File: src/rtl/sample_bus_arbiter.sv
// sample_bus_arbiter: shares one 8-bit channel among masters A, B and C.
// It arbitrates in fixed-priority (A > B > C) or round-robin mode.
// Each tenure is bounded by a hold timer, and a turnaround gap of
// TURN_CYCLES idle cycles separates consecutive tenures on the shared bus.
module sample_bus_arbiter #(
    parameter int unsigned MAX_HOLD    = 16,  // 1..255, 0 disables the timeout
    parameter int unsigned TURN_CYCLES = 1    // 1..7
) (
    input  logic       clk,
    input  logic       rst_n,
    input  logic [2:0] req,
    input  logic [7:0] data_a,
    input  logic [7:0] data_b,
    input  logic [7:0] data_c,
    input  logic       mode_rr,
    output logic [2:0] gnt,
    output logic       busy,
    output logic [7:0] sel_data,
    output logic       sel_valid,
    output logic       timeout
);

    typedef enum logic [1:0] {
        ST_IDLE  = 2'd0,
        ST_GRANT = 2'd1,
        ST_TURN  = 2'd2
    } state_e;

    localparam bit         HOLD_EN   = (MAX_HOLD != 0);
    localparam logic [7:0] HOLD_LAST = HOLD_EN ? 8'(MAX_HOLD - 1) : 8'd0;
    localparam logic [2:0] TURN_LAST = 3'(TURN_CYCLES - 1);

    state_e     state_q, state_d;
    logic [2:0] gnt_q, gnt_d;
    logic       busy_q, busy_d;
    logic [7:0] sel_data_q, sel_data_d;
    logic       sel_valid_q, sel_valid_d;
    logic       timeout_q, timeout_d;
    logic [1:0] rr_ptr_q, rr_ptr_d;
    logic [7:0] hold_cnt_q, hold_cnt_d;
    logic [2:0] turn_cnt_q, turn_cnt_d;
    logic [2:0] winner;

    // The fixed-priority pick mirrors the datapath's if/else-if select chain: A, then B, then C.
    function automatic logic [2:0] pick_fixed(input logic [2:0] r);
        logic [2:0] w;
        w = 3'b000;
        if (r[0]) begin
            w = 3'b001;
        end else if (r[1]) begin
            w = 3'b010;
        end else if (r[2]) begin
            w = 3'b100;
        end
        return w;
    endfunction

    // The round-robin pick starts at ptr and walks upward modulo 3. The first set request wins.
    function automatic logic [2:0] pick_rr(input logic [2:0] r, input logic [1:0] ptr);
        logic [2:0] w;
        int         idx;
        w = 3'b000;
        for (int k = 0; k < 3; k++) begin
            idx = (int'(ptr) + k) % 3;
            if (w == 3'b000 && r[idx]) begin
                w[idx] = 1'b1;
            end
        end
        return w;
    endfunction

    // The pointer moves to the master just after the one that held the bus.
    function automatic logic [1:0] next_ptr(input logic [2:0] g);
        logic [1:0] p;
        unique case (g)
            3'b001:  p = 2'd1;
            3'b010:  p = 2'd2;
            default: p = 2'd0;
        endcase
        return p;
    endfunction

    // Arbitration result, used only at the arbitration points (IDLE and the last TURN cycle).
    always_comb begin
        winner = mode_rr ? pick_rr(req, rr_ptr_q) : pick_fixed(req);
    end

    // Next-state and output logic for the IDLE / GRANT / TURN sequencer.
    always_comb begin
        // NOTE: every signal gets a default before the case statement, so no path can leave one unassigned and infer a latch.
        state_d     = state_q;
        gnt_d       = gnt_q;
        hold_cnt_d  = hold_cnt_q;
        turn_cnt_d  = turn_cnt_q;
        rr_ptr_d    = rr_ptr_q;
        sel_data_d  = sel_data_q;
        sel_valid_d = 1'b0;
        timeout_d   = 1'b0;

        unique case (state_q)
            ST_IDLE: begin
                if (winner != 3'b000) begin
                    state_d    = ST_GRANT;
                    gnt_d      = winner;
                    hold_cnt_d = 8'd0;
                end
            end

            ST_GRANT: begin
                // Capture the granted master's payload. It appears on sel_data one cycle behind gnt.
                sel_valid_d = 1'b1;
                unique case (gnt_q)
                    3'b001:  sel_data_d = data_a;
                    3'b010:  sel_data_d = data_b;
                    3'b100:  sel_data_d = data_c;
                    default: sel_data_d = sel_data_q;
                endcase

                if ((req & gnt_q) == 3'b000) begin
                    // A normal release takes precedence over a coincident hold expiry.
                    state_d    = ST_TURN;
                    gnt_d      = 3'b000;
                    hold_cnt_d = 8'd0;
                    turn_cnt_d = 3'd0;
                    rr_ptr_d   = next_ptr(gnt_q);
                end else if (HOLD_EN && hold_cnt_q == HOLD_LAST) begin
                    state_d    = ST_TURN;
                    gnt_d      = 3'b000;
                    hold_cnt_d = 8'd0;
                    turn_cnt_d = 3'd0;
                    rr_ptr_d   = next_ptr(gnt_q);
                    timeout_d  = 1'b1;
                end else begin
                    hold_cnt_d = hold_cnt_q + 8'd1;
                end
            end

            ST_TURN: begin
                if (turn_cnt_q == TURN_LAST) begin
                    turn_cnt_d = 3'd0;
                    if (winner != 3'b000) begin
                        state_d    = ST_GRANT;
                        gnt_d      = winner;
                        hold_cnt_d = 8'd0;
                    end else begin
                        state_d = ST_IDLE;
                    end
                end else begin
                    turn_cnt_d = turn_cnt_q + 3'd1;
                end
            end

            default: begin
                state_d = ST_IDLE;
                gnt_d   = 3'b000;
            end
        endcase

        // Registering busy from the next state keeps it aligned with gnt.
        busy_d = (state_d != ST_IDLE);
    end

    // State and output registers, cleared asynchronously by reset.
    always_ff @(posedge clk or negedge rst_n) begin
        if (!rst_n) begin
            state_q     <= ST_IDLE;
            gnt_q       <= 3'b000;
            busy_q      <= 1'b0;
            sel_data_q  <= 8'h00;
            sel_valid_q <= 1'b0;
            timeout_q   <= 1'b0;
            rr_ptr_q    <= 2'd0;
            hold_cnt_q  <= 8'd0;
            turn_cnt_q  <= 3'd0;
        end else begin
            // NOTE: non-blocking assignments make every flop take its value from the pre-edge state.
            state_q     <= state_d;
            gnt_q       <= gnt_d;
            busy_q      <= busy_d;
            sel_data_q  <= sel_data_d;
            sel_valid_q <= sel_valid_d;
            timeout_q   <= timeout_d;
            rr_ptr_q    <= rr_ptr_d;
            hold_cnt_q  <= hold_cnt_d;
            turn_cnt_q  <= turn_cnt_d;
        end
    end

    assign gnt       = gnt_q;
    assign busy      = busy_q;
    assign sel_data  = sel_data_q;
    assign sel_valid = sel_valid_q;
    assign timeout   = timeout_q;

endmodule

File: config.mk
export PLATFORM = asap7
export DESIGN_NAME = sample_bus_arbiter
export DESIGN_NICKNAME = d
export VERILOG_FILES = /design/src/rtl/sample_bus_arbiter.sv
export SDC_FILE = /design/constraint.sdc
export NUM_CORES = 1
export LEC_CHECK = 0
export BUFFER_PORTS_ARGS = -buffer_cell BUFx4_ASAP7_75t_R
export CORE_ASPECT_RATIO = 0.7
export CORE_UTILIZATION = 54
export CORNER = TC
export CTS_CLUSTER_DIAMETER = 40
export DETAILED_ROUTE_END_ITERATION = 8
export PLACE_DENSITY_LB_ADDON = 0.08
export SETUP_SLACK_MARGIN = 20.0
export SYNTH_ARGS = -nofsm -noshare
export SYNTH_HDL_FRONTEND = slang
export SYNTH_SLANG_ARGS = --single-unit
File: constraint.sdc
# times in ps, capacitances in fF
create_clock -name clk -period 380 [get_ports clk]
set_input_delay 114 -clock clk [delete_from_list [all_inputs] [get_ports clk]]
set_output_delay 114 -clock clk [all_outputs]
set_load 5 [all_outputs]
File: asap7_excerpts/config.mk
# Excerpt of asap7/config.mk
# The design's config.mk overrides what is set with ?=.
export DONT_USE_CELLS          = *x1p*_ASAP7* *xp*_ASAP7*
export DONT_USE_CELLS          += SDF* ICG*
export MIN_ROUTING_LAYER       ?= M2
export MIN_CLK_ROUTING_LAYER   ?= M4
export MAX_ROUTING_LAYER       ?= M7
File: asap7_excerpts/tech.lef
# Excerpt of asap7/lef/asap7_tech_1x_201209.lef
LAYER M2
  TYPE ROUTING ;
  DIRECTION HORIZONTAL ;
  WIDTH 0.018 ;
  PITCH 0.045 0.036 ;
END M2
LAYER M3
  TYPE ROUTING ;
  DIRECTION VERTICAL ;
  PITCH 0.036 ;
  WIDTH 0.018 ;
END M3
LAYER M4
  TYPE ROUTING ;
  DIRECTION HORIZONTAL ;
  PITCH 0.048 ;
  WIDTH 0.024 ;
END M4
LAYER M5
  TYPE ROUTING ;
  DIRECTION VERTICAL ;
  PITCH 0.048 ;
  WIDTH 0.024 ;
END M5
LAYER M6
  TYPE ROUTING ;
  DIRECTION HORIZONTAL ;
  PITCH 0.064 ;
  WIDTH 0.032 ;
END M6
LAYER M7
  TYPE ROUTING ;
  DIRECTION VERTICAL ;
  PITCH 0.064 ;
  WIDTH 0.032 ;
  TYPE ROUTING ;
  DIRECTION VERTICAL ;
END M7
# Excerpt of asap7/lef/asap7sc7p5t_28_R_1x_220121a.lef
SITE asap7sc7p5t
  CLASS CORE ;
  SIZE 0.054 BY 0.270 ;
END asap7sc7p5t
File: asap7_excerpts/setRC.tcl
# Excerpt of asap7/setRC.tcl
# kohm/um and fF/um, for estimates until the routed wires are extracted.
set_layer_rc -layer M2 -resistance 4.62311E-02 -capacitance 1.84542E-01
set_layer_rc -layer M3 -resistance 3.63251E-02 -capacitance 1.53955E-01
set_layer_rc -layer M4 -resistance 2.03083E-02 -capacitance 1.89434E-01
set_layer_rc -layer M5 -resistance 1.93005E-02 -capacitance 1.71593E-01
set_layer_rc -layer M6 -resistance 1.18619E-02 -capacitance 1.76146E-01
set_layer_rc -layer M7 -resistance 1.25311E-02 -capacitance 1.47030E-01
set_wire_rc -signal -resistance 3.23151E-02 -capacitance 1.73323E-01
set_wire_rc -clock -resistance 5.13971E-02 -capacitance 1.44549E-01
File: asap7_excerpts/cells.lib
/* Excerpt of the cell library that the flow read, with its values unchanged. It holds, for a
   selection of cell families, the type with the most instances after synthesis (run 1). It also
   covers part of the worst setup path after layout (run 1). Some of that path's arcs have their
   delay table, with only the index points near the path's slews and loads. Where several tables fit
   an arc's edges, the slowest sets its delay; tables that set no delay on this path are left out.
   All files have the units and conditions of the first. Everything else is left out. */
/* asap7/lib/NLDM/asap7sc7p5t_AO_RVT_TT_nldm_211120.lib.gz */
library (asap7sc7p5t_AO_RVT_TT_nldm_211120) {
  delay_model : table_lookup;
  capacitive_load_unit (1,ff);
  leakage_power_unit : "1pW";
  time_unit : "1ps";
  voltage_unit : "1V";
  nom_temperature : 25;
  nom_voltage : 0.7;
  operating_conditions (PVT_0P7V_25C) {
    process : 1;
    temperature : 25;
    voltage : 0.7;
  }
  lu_table_template (delay_template_7x7_x1) {
    variable_1 : input_net_transition;
    variable_2 : total_output_net_capacitance;
  }
  cell (AO21x1_ASAP7_75t_R) {
    area : 0.08748;
    leakage_power () {
      value : 121.333;
    }
    pin (Y) {
      direction : output;
      function : "(A1 * A2) + (B)";
    }
    pin (A1) {
      direction : input;
      capacitance : 0.556025;
    }
    pin (A2) {
      direction : input;
      capacitance : 0.57002;
    }
    pin (B) {
      direction : input;
      capacitance : 0.570737;
    }
  }
  cell (AO32x1_ASAP7_75t_R) {
    area : 0.11664;
    pin (Y) {
      direction : output;
      function : "(A1 * A2 * A3) + (B1 * B2)";
      timing () {
        related_pin : "B1";
        timing_sense : positive_unate;
        timing_type : combinational;
        when : "(A1 * A2 * !A3 * B2)";
        cell_fall (delay_template_7x7_x1) {
          index_1 ("20, 40, 80");
          index_2 ("0.72, 1.44");
          values ( \
            "32.463, 35.9005", \
            "38.9899, 42.4135", \
            "48.9623, 52.5583" \
          );
        }
      }
    }
    pin (A1) {
      direction : input;
      capacitance : 0.502399;
    }
    pin (A2) {
      direction : input;
      capacitance : 0.416872;
    }
    pin (A3) {
      direction : input;
      capacitance : 0.465327;
    }
    pin (B1) {
      direction : input;
      capacitance : 0.443051;
    }
    pin (B2) {
      direction : input;
      capacitance : 0.401133;
    }
  }
}
/* asap7/lib/NLDM/asap7sc7p5t_INVBUF_RVT_TT_nldm_220122.lib.gz */
library (asap7sc7p5t_INVBUF_RVT_TT_nldm_211120) {
  cell (INVx1_ASAP7_75t_R) {
    area : 0.04374;
    leakage_power () {
      value : 51.1588;
    }
    pin (Y) {
      direction : output;
      function : "!A";
    }
    pin (A) {
      direction : input;
      capacitance : 0.619928;
    }
  }
}
/* asap7/lib/NLDM/asap7sc7p5t_SEQ_RVT_TT_nldm_220123.lib */
library (asap7sc7p5t_SEQ_RVT_TT_nldm_220123) {
  lu_table_template (delay_template_7x7) {
    variable_1 : input_net_transition;
    variable_2 : total_output_net_capacitance;
  }
  cell (DFFASRHQNx1_ASAP7_75t_R) {
    area : 0.37908;
    leakage_power () {
      value : 288.555;
    }
    pin (QN) {
      direction : output;
      function : "IQN";
      timing () {
        related_pin : "CLK";
        timing_sense : non_unate;
        timing_type : rising_edge;
        cell_fall (delay_template_7x7) {
          index_1 ("20, 40");
          index_2 ("2.88, 5.76");
          values ( \
            "72.3062, 85.7377", \
            "77.9739, 91.4094" \
          );
        }
      }
    }
    pin (CLK) {
      direction : input;
      capacitance : 0.462899;
    }
    pin (D) {
      direction : input;
      capacitance : 0.561679;
    }
    pin (RESETN) {
      direction : input;
      capacitance : 0.73979;
    }
    pin (SETN) {
      direction : input;
      capacitance : 1.07945;
    }
    ff (IQN,IQNN) {
      clear : "!SETN";
      clocked_on : "CLK";
      next_state : "!D";
      preset : "!RESETN";
    }
  }
}
/* asap7/lib/NLDM/asap7sc7p5t_SIMPLE_RVT_TT_nldm_211120.lib.gz */
library (asap7sc7p5t_SIMPLE_RVT_TT_nldm_211120) {
  lu_table_template (delay_template_7x7_x1) {
    variable_1 : input_net_transition;
    variable_2 : total_output_net_capacitance;
  }
  cell (AND3x2_ASAP7_75t_R) {
    area : 0.10206;
    pin (Y) {
      direction : output;
      function : "(A * B * C)";
      timing () {
        related_pin : "B";
        timing_sense : positive_unate;
        timing_type : combinational;
        cell_fall (delay_template_7x7_x1) {
          index_1 ("10, 20, 40, 80");
          index_2 ("5.76, 11.52");
          values ( \
            "26.7911, 36.3883", \
            "30.47, 39.9331", \
            "36.7727, 46.3857", \
            "45.4932, 55.1912" \
          );
        }
      }
    }
    pin (A) {
      direction : input;
      capacitance : 0.590458;
    }
    pin (B) {
      direction : input;
      capacitance : 0.550805;
    }
    pin (C) {
      direction : input;
      capacitance : 0.584114;
    }
  }
  cell (NOR2x1_ASAP7_75t_R) {
    area : 0.08748;
    leakage_power () {
      value : 82.0628;
    }
    pin (Y) {
      direction : output;
      function : "(!A * !B)";
    }
    pin (A) {
      direction : input;
      capacitance : 1.00136;
    }
    pin (B) {
      direction : input;
      capacitance : 1.01718;
    }
  }
  cell (OR4x1_ASAP7_75t_R) {
    area : 0.10206;
    pin (Y) {
      direction : output;
      function : "(A) + (B) + (C) + (D)";
      timing () {
        related_pin : "A";
        timing_sense : positive_unate;
        timing_type : combinational;
        cell_fall (delay_template_7x7_x1) {
          index_1 ("40, 80");
          index_2 ("2.88, 5.76, 11.52");
          values ( \
            "51.1899, 62.2446, 81.9758", \
            "60.4767, 71.8602, 91.7959" \
          );
        }
      }
    }
    pin (A) {
      direction : input;
      capacitance : 0.596175;
    }
    pin (B) {
      direction : input;
      capacitance : 0.551855;
    }
    pin (C) {
      direction : input;
      capacitance : 0.547777;
    }
    pin (D) {
      direction : input;
      capacitance : 0.567232;
    }
  }
  cell (OR5x1_ASAP7_75t_R) {
    area : 0.11664;
    pin (Y) {
      direction : output;
      function : "(A) + (B) + (C) + (D) + (E)";
      timing () {
        related_pin : "E";
        timing_sense : positive_unate;
        timing_type : combinational;
        cell_fall (delay_template_7x7_x1) {
          index_1 ("20, 40, 80");
          index_2 ("1.44, 2.88");
          values ( \
            "52.9409, 60.2208", \
            "56.1852, 63.4548", \
            "61.1164, 68.4875" \
          );
        }
      }
    }
    pin (A) {
      direction : input;
      capacitance : 0.516661;
    }
    pin (B) {
      direction : input;
      capacitance : 0.469667;
    }
    pin (C) {
      direction : input;
      capacitance : 0.468006;
    }
    pin (D) {
      direction : input;
      capacitance : 0.468636;
    }
    pin (E) {
      direction : input;
      capacitance : 0.505944;
    }
  }
}
Cells and area after synthesis (run 1), for the excerpt's cell types
{ "synth_cells_by_type": {"columns": ["cell_type", "count", "total_area_um2"], "rows": [
  ["AO21x1", 32, 2.799],
  ["INVx1", 32, 1.400],
  ["DFFASRHQNx1", 29, 10.993],
  ["NOR2x1", 16, 1.400],
  ["AO32x1", 4, 0.467],
  ["OR5x1", 1, 0.117],
  ["AND3x2", 1, 0.102],
  ["OR4x1", 1, 0.102],
  ["types not in the excerpt (21)", 63, 6.474],
  ["all cells", 179, 23.853]
]} }

Slew, load and delay along the final worst setup path (run 1)
Extracted parasitics: loads include the wires, and delays are computed at the effective capacitance, not at the whole load.
{ "layout_launch": {"path_kind": "register to register", "launch_clock_arrival_ps": 48.8} }
{ "layout_path_arcs": {"columns": ["cell_type", "pins", "edge_in_out", "input_wire_delay_ps", "input_transition_ps", "load_cap_fF", "cell_delay_ps"], "rows": [
  ["DFFASRHQNx1", "CLK->QN", "rise->fall", 0.0, 25.2, 4.25, 80.0],
  ["OR4x1", "A->Y", "fall->fall", 0.4, 49.0, 3.58, 55.8],
  ["OR5x1", "E->Y", "fall->fall", 0.4, 35.1, 2.35, 59.9],
  ["AND3x2", "B->Y", "fall->fall", 0.2, 28.6, 8.17, 36.0],
  ["OR3x1", "A->Y", "fall->fall", 0.6, 34.1, 2.02, 39.4],
  ["AO32x1", "B1->Y", "fall->fall", 0.4, 21.7, 0.73, 33.0]
]} }
{ "layout_path_end": {"arrival_ps": 354.9, "required_ps": 425.0, "path_slack_ps": 70.0} }

==> results of run 1 <==
-- power by group through the flow --
stage | Clock, mW | Combinational (mW) | Sequential, mW
after floorplan | 0 | 0.173 | 0.128
after global placement | 0 | 0.215 | 0.129
after detailed placement | 0 | 0.217 | 0.130
after CTS | 0.0546 | 0.218 | 0.128
after global routing | 0.0578 | 0.227 | 0.129
final | 0.0537 | 0.218 | 0.128
-- through the flow --
stage          instance area [um^2]  total power, mW  hold WS, ps  std cells
2_1_floorplan                  25.1            0.301         70.3        207
3_3_place_gp                   30.1            0.344         73.2        285
3_5_place_dp                   30.1            0.347         74.9        285
4_1_cts                        30.7            0.400         71.3        292
5_1_grt                        30.7            0.414         66.9        292
6_report                       30.7            0.399         69.9        292
-- final timing paths --
kind	startpoint	endpoint	slack, ps	cells past startpoint
worst max-delay path	hold_cnt_q[0]$_DFFE_PN0P_	gnt[0]$_DFFE_PN0P_	70	5
worst min-delay path	rst_n	sel_data[4]$_DFFE_PN0P_	70	1
worst max register to register	hold_cnt_q[0]$_DFFE_PN0P_	gnt[0]$_DFFE_PN0P_	70	5
worst min register to register	turn_cnt_q[2]$_DFFE_PN0P_	turn_cnt_q[2]$_DFFE_PN0P_	73	1
max in group asynchronous	rst_n	hold_cnt_q[3]$_DFFE_PN0P_	282	1
min in group clk	turn_cnt_q[2]$_DFFE_PN0P_	turn_cnt_q[2]$_DFFE_PN0P_	73	1
-- Yosys cell counts, types with 2 or more instances --
master | number | share of area, %
AO21x1 | 32 | 12
INVx1 | 32 | 5.9
DFFASRHQNx1 | 29 | 46
NOR2x1 | 16 | 5.9
AND3x1 | 11 | 4.0
AO22x1 | 8 | 4.4
NAND2x1 | 6 | 2.2
OAI21x1 | 6 | 2.9
OR3x1 | 6 | 2.2
AND2x2 | 4 | 1.5
AO32x1 | 4 | 2.0
AND4x1 | 2 | 0.86
BUFx2 | 2 | 0.61
BUFx6f | 2 | 1.2
INVx2 | 2 | 0.49
OA211x2 | 2 | 0.98
OA21x2 | 2 | 0.86
OR2x2 | 2 | 0.73
-- cell usage in the layout, fill, tap and decap left out, types with 2 or more instances in the layout --
master	n
AO22x1	8
AND2x2	4
NAND2x1	6
AND3x1	11
AO21x1	32
NOR2x1	16
DFFASRHQNx1	29
BUFx2	6
OA211x2	2
BUFx4	43
TIEHIx1	29
INVx1	32
OAI21x1	6
OR3x1	6
AND4x1	2
OR2x2	2
INVx2	2
OA21x2	2
AO32x1	4
-- cell families (layout without fill, tap and decap cells) --
group,count (synthesis),count (layout),synth area share [%]
DFF,29,29,46.1
other,1,29,0.183
buffers and inverters,39,84,8.56
and+or+nand+nor,51,51,19.2
AOI/OAI and AO/OA,58,58,25.3
xor gates and xnor gates,1,1,0.672
-- flip-flops by register name, indices dropped and copies added (netlist names) --
signal	flops
busy	1
gnt	3
hold_cnt_q	8
rr_ptr_q	2
sel_data	8
sel_valid	1
state_q	2
timeout	1
turn_cnt_q	3
-- metal layers --
layer  vias up  global-route usage [%]  routed length (um)
M5           0                    3.38                  23
M1         725                       -                   -
M2         988                    20.3                 188
M4          35                    3.07                  63
M6           0                       0                   0
M7           -                       0                   0
M3         144                    12.6                 189
-- layout make-up --
cell class | count | area [um^2] | share of cell area [%]
sequential | 29 | 11.0 | 35.8
multi-input combinational | 110 | 10.8 | 35.1
timing repair buffer | 43 | 4.39 | 14.3
inverter | 34 | 1.52 | 4.94
tie | 29 | 1.27 | 4.13
tap | 40 | 1.17 | 3.80
clock buffer | 7 | 0.612 | 1.99
-- worst register-to-register path, stage delays in order (launching register included) --
cell	delay [ps]
DFFASRHQNx1	80
OR4x1	56
OR5x1	60
AND3x2	36
OR3x1	40
AO32x1	33
==> qor.txt, run 1 <==
total number of vias = 1892
Hold Buf Count CTS = 0
Clk pwr share = 13.5%
Seq cells post-synth = 29
chip height = 7.56 um
Syn Area/Cell = 0.133 um^2
total die area = 75.2 um^2
Hold Crit Class = input pin to asynchronous set/reset pin
vias in the first global route = 1648
Clock Skews = 4.32 ps
num rows = 20
ys flop type = DFFASRHQNx1
Comb pwr share = 54.6%
Synth-to-Final Area Change = 28.8%
Total Routing Usage GR = 7.86%
crit path kind = flop to flop
Synth cell types = 29
share of power burned in registers = 32.0%
pre-CTS setup slack = 72.9 ps
clock insertion delay at the later pin of the skew report = 50 ps
antenna diode count = 0
Core Area = 42.6 um^2
ys async rst share = 100%
critical path arrival = 355 ps
Mapped Area = 23.9 um^2
final setup fails = 0
cts repair resizes = 0
placer congestion estimate = 0.581
CP endpoint kind = flop
Power per Cell Area = 13000 nW/um^2
switching power = 0.170 mW
detailed-route wire length per cell = 1.59 um
CTS tree = done
slowest cell on the critical path = DFFASRHQNx1
Max-Slew Margin vs Limit = 76.8%
CP startpoint kind = flop
status = finished clean
initial core utilization = 56.0%
fin nets = 282
Net Sw Frac = 42.7%
DR iter-0 viols = 90
Syn Inst Count = 179
RSZ-0062 raised after global routing = no
final core occ = 72.2%
number of CTS-inserted buffers = 5
fin crit share = 81.6%
Final min period = 310 ps
Antenna Nets Post-Route = 0
number of I/O pins = 44
H-tree levels = 2
yosys warns = 1
TNS Setup = 0 ps
largest net degree at the start of global routing = 30
Buffers & Inverters on Critical Path = 0
GRT Residual Overflow = 0
cell family with most CP delay = simple AND/OR/NAND/NOR gates
Fmax = 3230 MHz
Clk Tree Root Cell = BUFx2
Hold Vio Cnt, Final = 0
share of cells above drive strength 1 = 26.6%
Buffers on Ports = 43
crit-path max FO = 12
first-pass GRT wire length = 753 um
postcts setup bufs = 0
clk buf depth = 2
Via density = 6.48
Final Slew Violations = 0
Slew @ Worst Pin = 74.4 ps
Worst Slack Setup Final = 70.0 ps
overall die width = 9.94 um
DP Wirelength = 364 um
DR pass1 iterations = 3
DRC = 0
maximum VDD drop = 4.09 mV
Leakage = 21.8 nW
Internal = 0.228 mW
Max stage delay on crit path = 80 ps
final-layout fill cell count = 249
Reg clk slew, reported paths = 25 ps
register area share after synthesis = 46.1%
# Max-Cap Violations = 0
crit path cell chain = OR4x1 > OR5x1 > AND3x2 > OR3x1 > AO32x1
DRT Wirelength = 465 um
clock tree sinks = 29
required time of the critical path = 425 ps
Note: power is estimated with default switching activity, not from simulation.
==> run 2, diff against run 1 <==
--- a/config.mk
+++ b/config.mk
@@ -5,9 +5,10 @@
 export SDC_FILE = /design/constraint.sdc
 export NUM_CORES = 1
 export LEC_CHECK = 0
+export ABC_AREA = 1
 export BUFFER_PORTS_ARGS = -buffer_cell BUFx4_ASAP7_75t_R
 export CORE_ASPECT_RATIO = 0.7
-export CORE_UTILIZATION = 54
+export CORE_UTILIZATION = 50
 export CORNER = TC
 export CTS_CLUSTER_DIAMETER = 40
 export DETAILED_ROUTE_END_ITERATION = 8
==> constraint.sdc (replaced) <==
# times in ps, capacitances in fF
create_clock -name clk -period 250 [get_ports clk]
set_input_delay 75 -clock clk [delete_from_list [all_inputs] [get_ports clk]]
set_output_delay 75 -clock clk [all_outputs]
set_load 5 [all_outputs]
==> run 2 against run 1 <==
  * The run now ends with setup timing unresolved
  * Total power up 150%
  * Cell area is 39% higher
  * Die area rose by 22%
  * Routed wire length increased by 25%
  * Cell count grew 36%
  * Largest cell class is now multi-input combinational cells
==> qor.txt, run 2 <==
required time of the critical path = 293 ps (was 425 ps)
status = finished, violations left (was finished clean)
CTS tree = done (unchanged)
most frequent cell after synthesis = INVx1
flop2flop setup slack = -55 ps (was 70 ps)
Reg area = 11.0 um^2 (unchanged)
failing checks = setup timing
Final Slew Violations = 0 (unchanged)
Comb pwr share = 68.2% (was 54.6%)
DR iter-0 viols = 10 (was 90)
Hold Vio Cnt, Final = 0 (unchanged)
Hold Buf Count CTS = 0 (unchanged)
pre-CTS setup slack = -62.9 ps (was 72.9 ps)
initial core utilization = 51.0% (was 56.0%)
largest net degree at the start of global routing = 30 (unchanged)
ys flop type = DFFASRHQNx1 (unchanged)
share of cells above drive strength 1 = 46.3% (was 26.6%)
crit path kind = flop to flop (unchanged)
Worst Slack Setup Final = -54.6 ps (was 70.0 ps)
worst r2r dst = hold_cnt_q[1]$_DFFE_PN0P_ (was gnt[0]$_DFFE_PN0P_)
fin nets = 379 (was 282)
H-tree levels = 2 (unchanged)
switching power = 0.411 mW (was 0.170 mW)
final-layout fill cell count = 288 (was 249)
Antenna Nets Post-Route = 0 (unchanged)
number of CTS-inserted buffers = 5 (unchanged)
GRT Residual Overflow = 0 (unchanged)
Mapped Area = 28.4 um^2 (was 23.9 um^2)
final setup fails = 21 (was 0)
Fmax = 3280 MHz (was 3230 MHz)
crit-path max FO = 8 (was 12)
yosys warns = 1 (unchanged)
Leakage = 37.7 nW (was 21.8 nW)
vias in the first global route = 2204 (was 1648)
Internal = 0.570 mW (was 0.228 mW)
main area contributors after synthesis = DFFASRHQNx1 39%, OAI21x1 7.8%, NAND2x1 7.4% (was DFFASRHQNx1 46%, AO21x1 12%, INVx1 5.9%)
Core Area = 55.7 um^2 (was 42.6 um^2)
Setup crit start = rr_ptr_q[1]$_DFFE_PN0P_ (was hold_cnt_q[0]$_DFFE_PN0P_)
num rows = 23 (was 20)
wire length on M4 = 53 um (was 63 um)
CP startpoint kind = flop (unchanged)
final core occ = 76.9% (was 72.2%)
chip height = 8.31 um (was 7.56 um)
Synth-to-Final Area Change = 50.6% (was 28.8%)
Buffers on Ports = 43 (unchanged)
ys async rst share = 100% (unchanged)
DRC = 0 (unchanged)
clk buf depth = 2 (unchanged)
RSZ-0062 raised after global routing = yes (was no)
M2 WL = 232 um (was 188 um)
Total Routing Usage GR = 8.24% (was 7.86%)
Hold Crit Class = input pin to asynchronous set/reset pin (unchanged)
critical path arrival = 348 ps (was 355 ps)
Clk pwr share = 11.4% (was 13.5%)
DP Wirelength = 447 um (was 364 um)
Final min period = 305 ps (was 310 ps)
Net Sw Frac = 41.9% (was 42.7%)
multi-input logic area = 15.5 um^2 (was 10.8 um^2)
fin crit share = 122% (was 81.6%)
placer congestion estimate = 0.611 (was 0.581)
Reg clk slew, reported paths = 30 ps (was 25 ps)
Via density = 5.90 (was 6.48)
clock tree sinks = 29 (unchanged)
cells on worst reg2reg path = 10 (was 5)
DR pass1 iterations = 2 (was 3)
maximum VDD drop = 12.4 mV (was 4.09 mV)
Max-Slew Margin vs Limit = 75.7% (was 76.8%)
CP endpoint kind = flop (unchanged)
Top Metal Used = M5 (unchanged)
Seq cells post-synth = 29 (unchanged)
share of the synthesized area in the top cell type = 38.7% (was 46.1%)
total die area = 91.5 um^2 (was 75.2 um^2)
DRT Wirelength = 582 um (was 465 um)
Slew @ Worst Pin = 77.8 ps (was 74.4 ps)
overall die width = 11.0 um (was 9.94 um)
Clock Skews = 5.17 ps (was 4.32 ps)
register area share after synthesis = 38.7% (was 46.1%)
Synth area leader = DFFASRHQNx1 (unchanged)
first-pass GRT wire length = 976 um (was 753 um)
Power per Cell Area = 22900 nW/um^2 (was 13000 nW/um^2)
M3 WL = 276 um (was 189 um)
most common cell after layout, fill and taps aside = BUFx3 (was BUFx4)
Syn Area/Cell = 0.133 um^2 (about the same)
total number of vias = 2337 (was 1892)
clock insertion delay at the later pin of the skew report = 50 ps (about the same)
number of I/O pins = 44 (unchanged)
# Max-Cap Violations = 0 (unchanged)
commonest cells after routing, fill and taps aside = 56 x BUFx3, 33 x INVx1, 30 x BUFx4 (was 43 x BUFx4, 32 x INVx1, 32 x AO21x1)
antenna diode count = 0 (unchanged)
Synth cell types = 35 (was 29)
Worst R2R Start = rr_ptr_q[1]$_DFFE_PN0P_ (was hold_cnt_q[0]$_DFFE_PN0P_)
Syn Inst Count = 214 (was 179)
detailed-route wire length per cell = 1.47 um (was 1.59 um)
share of power burned in registers = 20.4% (was 32.0%)
Clk Tree Root Cell = BUFx2 (unchanged)
Commonest cells post-synth = 35 x INVx1, 29 x DFFASRHQNx1, 24 x NAND2x1, 19 x OAI21x1 (was 32 x AO21x1, 32 x INVx1, 29 x DFFASRHQNx1, 16 x NOR2x1, 11 x AND3x1)
worst setup path end = hold_cnt_q[1]$_DFFE_PN0P_ (was gnt[0]$_DFFE_PN0P_)
## run 2: cell count changes in the layout (fill, tap and decap cells not counted), sizes merged, moves of 3 or more
cell,before,now
AOI21,0,9
NAND3,0,3
AO32,4,0
OA21,2,8
INV,34,40
OAI21,6,19
BUF,50,115
AND3,12,4
XOR2,1,6
NAND2,6,28
AO21,33,16
## run 2: how the worst min path moves through the flow
| stage | end | slack (ps) | depth (start not counted) |
|---|---|---|---|
| after floorplan | busy$_DFF_PN0_ | 54 | 0 |
| after global placement | hold_cnt_q[7]$_DFFE_PN0P_ | 57 | 1 |
| after detailed placement | hold_cnt_q[7]$_DFFE_PN0P_ | 57 | 1 |
| after CTS | sel_data[6]$_DFFE_PN0P_ | 31 | 1 |
| after global routing | sel_data[5]$_DFFE_PN0P_ | 28 | 1 |
| final | sel_data[5]$_DFFE_PN0P_ | 28 | 1 |
## run 2: area by class of cell
class | count | share of cell area, %
multi-input cells | 137 | 36.2
well taps | 46 | 3.13
inverters | 40 | 4.43
tie cells | 29 | 2.96
flip-flops and latches | 29 | 25.7
clock buffers | 8 | 2.15
repair buffers | 107 | 25.5
## run 2: per-layer routing
metal | track usage, % | up-vias
M1 | - | 933
M2 | 19.2 | 1227
M3 | 16.4 | 140
M4 | 2.63 | 37
M5 | 1.95 | 0
M6 | 0 | 0
M7 | 0 | -
## run 2: timing repair
action | CTS | global route
setup buffers | 17 | 2
gates cloned | 1 | 0
resized for setup | 26 | 14
setup endpoints to repair | 39 | 41
pin swaps | 19 | 12
## run 2: cells by family (layout without fill, tap and decap cells)
group	Yosys count	after routing	share of synthesized area [%]
AND/OR/NAND/NOR	67	67	23.8
AO/OA/AOI/OAI	64	64	24.9
flip-flops	29	29	38.7
buffers and inverters	47	155	9.03
XOR/XNOR	6	6	3.44
other	1	29	0.154
## run 2: per-stage QoR
step	hold WS, ps	std cells	TNS (ps)	power [mW]	area (um^2)
after global placement	56.6	368	-938	0.761	38.9
after floorplan	53.8	242	-942	0.612	29.9
after CTS	31.0	394	-811	0.954	42.2
final	28.0	396	-803	0.981	42.8
after global routing	27.6	396	-1083	1.01	42.8
after detailed placement	57.1	368	-982	0.765	38.9
## run 2: worst max-delay path, cell delays in order, from the launching register on
cell and delay [ps]:
DFFASRHQNx1 81, BUFx6f 30, BUFx6f 17, AND4x1 35, AOI21x1 14, NAND2x1 13
OAI21x1 14, NAND3x1 24, OAI21x1 19, NAND2x2 32, OAI21x1 15
## run 2: power by group through the flow
stage	Combinational, mW	Clock [mW]	Sequential, mW
floorplan	0.402	0	0.210
global placement	0.556	0	0.206
detailed placement	0.558	0	0.207
CTS	0.642	0.113	0.199
global route	0.695	0.117	0.202
finish	0.669	0.112	0.200
==> run 3, diff against run 2 <==
==> constraint.sdc (replaced) <==
# times in ps, capacitances in fF
create_clock -name clk -period 250 [get_ports clk]
set_input_delay 75 -clock clk [delete_from_list [all_inputs] [get_ports clk]]
set_output_delay 75 -clock clk [all_outputs]
set_load 2 [all_outputs]
==> run 3 against run 2 <==
  * The flow still finishes with violations (setup timing)
  * Cell count fell by 1.3%
  * Register-to-register slack barely moved
  * Clock power fell by 5%
  * Core utilization fell by 1.2 points
  * Non-clock buffer count fell by 5
  * Sequential power barely moved
  * Clock skew fell by 0.30 ps
  * Routed wire length rose by 1.2%
  * Global-route usage rose by 0.11 points
==> qor.txt, run 3 (same netlist as run 2, synthesis figures left out) <==
DRT Wirelength = 589 um (was 582 um)
Power per Cell Area = 21800 nW/um^2 (was 22900 nW/um^2)
num rows = 23 (unchanged)
first-pass GRT wire length = 978 um (was 976 um)
Max-Slew Margin vs Limit = 75.1% (was 75.7%)
Core Area = 55.7 um^2 (unchanged)
GRT Residual Overflow = 0 (unchanged)
M3 WL = 264 um (was 276 um)
total die area = 91.5 um^2 (unchanged)
Total Routing Usage GR = 8.36% (was 8.24%)
Reg clk slew, reported paths = 30 ps (about the same)
placed cell area = 38.9 um^2 (about the same)
Via density = 6.13 (was 5.90)
Max stage delay on crit path = 82 ps (was 81 ps)
M2 WL = 236 um (was 232 um)
number of CTS-inserted buffers = 5 (unchanged)
share of cells above drive strength 1 = 46.1% (was 46.3%)
Final min period = 303 ps (was 305 ps)
status = finished, violations left (unchanged)
Hold Crit Class = input pin to asynchronous set/reset pin (unchanged)
CP startpoint kind = flop (unchanged)
CTS tree = done (unchanged)
slowest cell on the critical path = DFFASRHQNx1 (unchanged)
Worst R2R Start = rr_ptr_q[1]$_DFFE_PN0P_ (unchanged)
maximum VDD drop = 10.4 mV (was 12.4 mV)
Fmax = 3300 MHz (was 3280 MHz)
most common cell after layout, fill and taps aside = BUFx3 (unchanged)
crit path kind = flop to flop (unchanged)
RSZ-0062 raised after global routing = yes (unchanged)
DRC = 0 (unchanged)
fin crit share = 121% (was 122%)
TNS Setup = -810 ps (was -803 ps)
chip height = 8.31 um (unchanged)
# Max-Cap Violations = 0 (unchanged)
crit path cell chain = XOR2x1 > OAI21x1 > INVx1 > OAI21x1 > OAI21x1 > OAI21x1 > NAND3x1 > OAI21x1 > NAND2x2 > OAI21x1 (was BUFx6f > BUFx6f > AND4x1 > AOI21x1 > NAND2x1 > OAI21x1 > NAND3x1 > OAI21x1 > NAND2x2 > OAI21x1)
final setup fails = 19 (was 21)
placer congestion estimate = 0.580 (was 0.611)
commonest cells after routing, fill and taps aside = 51 x BUFx3, 33 x INVx1, 31 x BUFx4 (was 56 x BUFx3, 33 x INVx1, 30 x BUFx4)
total number of vias = 2396 (was 2337)
Buffers on Ports = 43 (unchanged)
overall die width = 11.0 um (unchanged)
flop2flop setup slack = -53 ps (was -55 ps)
DP Wirelength = 455 um (was 447 um)
Clk Tree Root Cell = BUFx2 (unchanged)
Final Hold Slack = 26.7 ps (was 28.0 ps)
DR pass1 iterations = 2 (unchanged)
crit-path max FO = 8 (unchanged)
vias in the first global route = 2189 (was 2204)
final-layout fill cell count = 290 (was 288)
H-tree levels = 2 (unchanged)
DR iter-0 viols = 23 (was 10)
clock tree sinks = 29 (unchanged)
clock insertion delay at the later pin of the skew report = 50 ps (about the same)
detailed-route wire length per cell = 1.51 um (was 1.47 um)
clk buf depth = 2 (unchanged)
worst r2r dst = hold_cnt_q[6]$_DFFE_PN0P_ (was hold_cnt_q[1]$_DFFE_PN0P_)
wire length on M4 = 59 um (was 53 um)
Leakage = 36.3 nW (was 37.7 nW)
required time of the critical path = 281 ps (was 293 ps)
most frequent CP cell = OAI21x1 (unchanged)
initial core utilization = 51.0% (unchanged)
failing checks = setup timing (unchanged)
cells on worst reg2reg path = 10 (unchanged)
fin nets = 374 (was 379)
Final Slew Violations = 0 (unchanged)
Hold Vio Cnt, Final = 0 (unchanged)
Slew @ Worst Pin = 79.7 ps (was 77.8 ps)
antenna diode count = 0 (unchanged)
Antenna Nets Post-Route = 0 (unchanged)
final instance area = 42.2 um^2 (was 42.8 um^2)
final core occ = 75.7% (was 76.9%)
Worst Slack Setup Final = -53.3 ps (was -54.6 ps)
critical path arrival = 334 ps (was 348 ps)
Synth-to-Final Area Change = 48.3% (was 50.6%)
largest net degree at the start of global routing = 30 (unchanged)
CP endpoint kind = flop (unchanged)
Clock Skews = 4.87 ps (was 5.17 ps)
number of I/O pins = 44 (unchanged)
==> run 3: where the power goes <==
part           leakage (nW)  switching [mW]  internal (mW)
clock network          1.02          0.0480         0.0575
registers              4.66          0.0269          0.172
logic                  30.6           0.299          0.314
==> run 3: worst max-delay path by stage <==
| stage | end | startpoint | slack [ps] | cells past startpoint |
|---|---|---|---|---|
| 2_1_floorplan | rr_ptr_q[1]$_DFFE_PN0P_ | hold_cnt_q[0]$_DFFE_PN0P_ | -48 | 10 |
| 3_3_place_gp | hold_cnt_q[0]$_DFFE_PN0P_ | req[1] | -60 | 11 |
| 3_5_place_dp | hold_cnt_q[0]$_DFFE_PN0P_ | req[1] | -64 | 11 |
| 4_1_cts | hold_cnt_q[0]$_DFFE_PN0P_ | rr_ptr_q[1]$_DFFE_PN0P_ | -57 | 10 |
| 5_1_grt | hold_cnt_q[6]$_DFFE_PN0P_ | rr_ptr_q[1]$_DFFE_PN0P_ | -66 | 10 |
| 6_report | hold_cnt_q[6]$_DFFE_PN0P_ | rr_ptr_q[1]$_DFFE_PN0P_ | -53 | 10 |
==> run 3: repair_timing <==
action	in CTS	in global routing
gates resized for setup	27	8
hold buffers	0	0
pin swaps	16	17
endpoints found under the setup margin	37	40
gates cloned	1	0
setup buffers	11	2
==> run 3: final cells by class <==
type                    count  area, um^2  share of cell area (%)
inverters                  40        1.90                    4.50
clock buffers               8       0.846                    2.01
repair buffers            102        10.2                    24.2
tie cells                  29        1.27                    3.01
multi-input cells         137        15.6                    37.0
flip-flops and latches     29        11.0                    26.1
well taps                  46        1.34                    3.18
==> run 3: metal layers <==
| metal | GRT usage, % | vias to the layer above | part of all wire, % |
|---|---|---|---|
| M7 | 0 | - | 0 |
| M6 | 0 | 0 | 0 |
| M5 | 2.90 | 0 | 4.9 |
| M4 | 2.58 | 42 | 10 |
| M3 | 15.7 | 158 | 45 |
| M2 | 19.8 | 1273 | 40 |
| M1 | - | 923 | - |
==> run 3: critical path, delay by kind of cell (launching register included) <==
kind / cells / cell delay [ps]
AO/OA/AOI/OAI: 6 / 103
flip-flops: 1 / 82
XOR/XNOR: 1 / 42
AND/OR/NAND/NOR: 2 / 40
buffers and inverters: 1 / 14
==> run 3: through the flow <==
step | std cells | setup slack (ps) | power [mW]
final | 391 | -53.3 | 0.917
after global routing | 391 | -66.2 | 0.953
after CTS | 389 | -56.9 | 0.909
after detailed placement | 369 | -64.1 | 0.728
after global placement | 369 | -59.7 | 0.725
after floorplan | 242 | -47.9 | 0.580
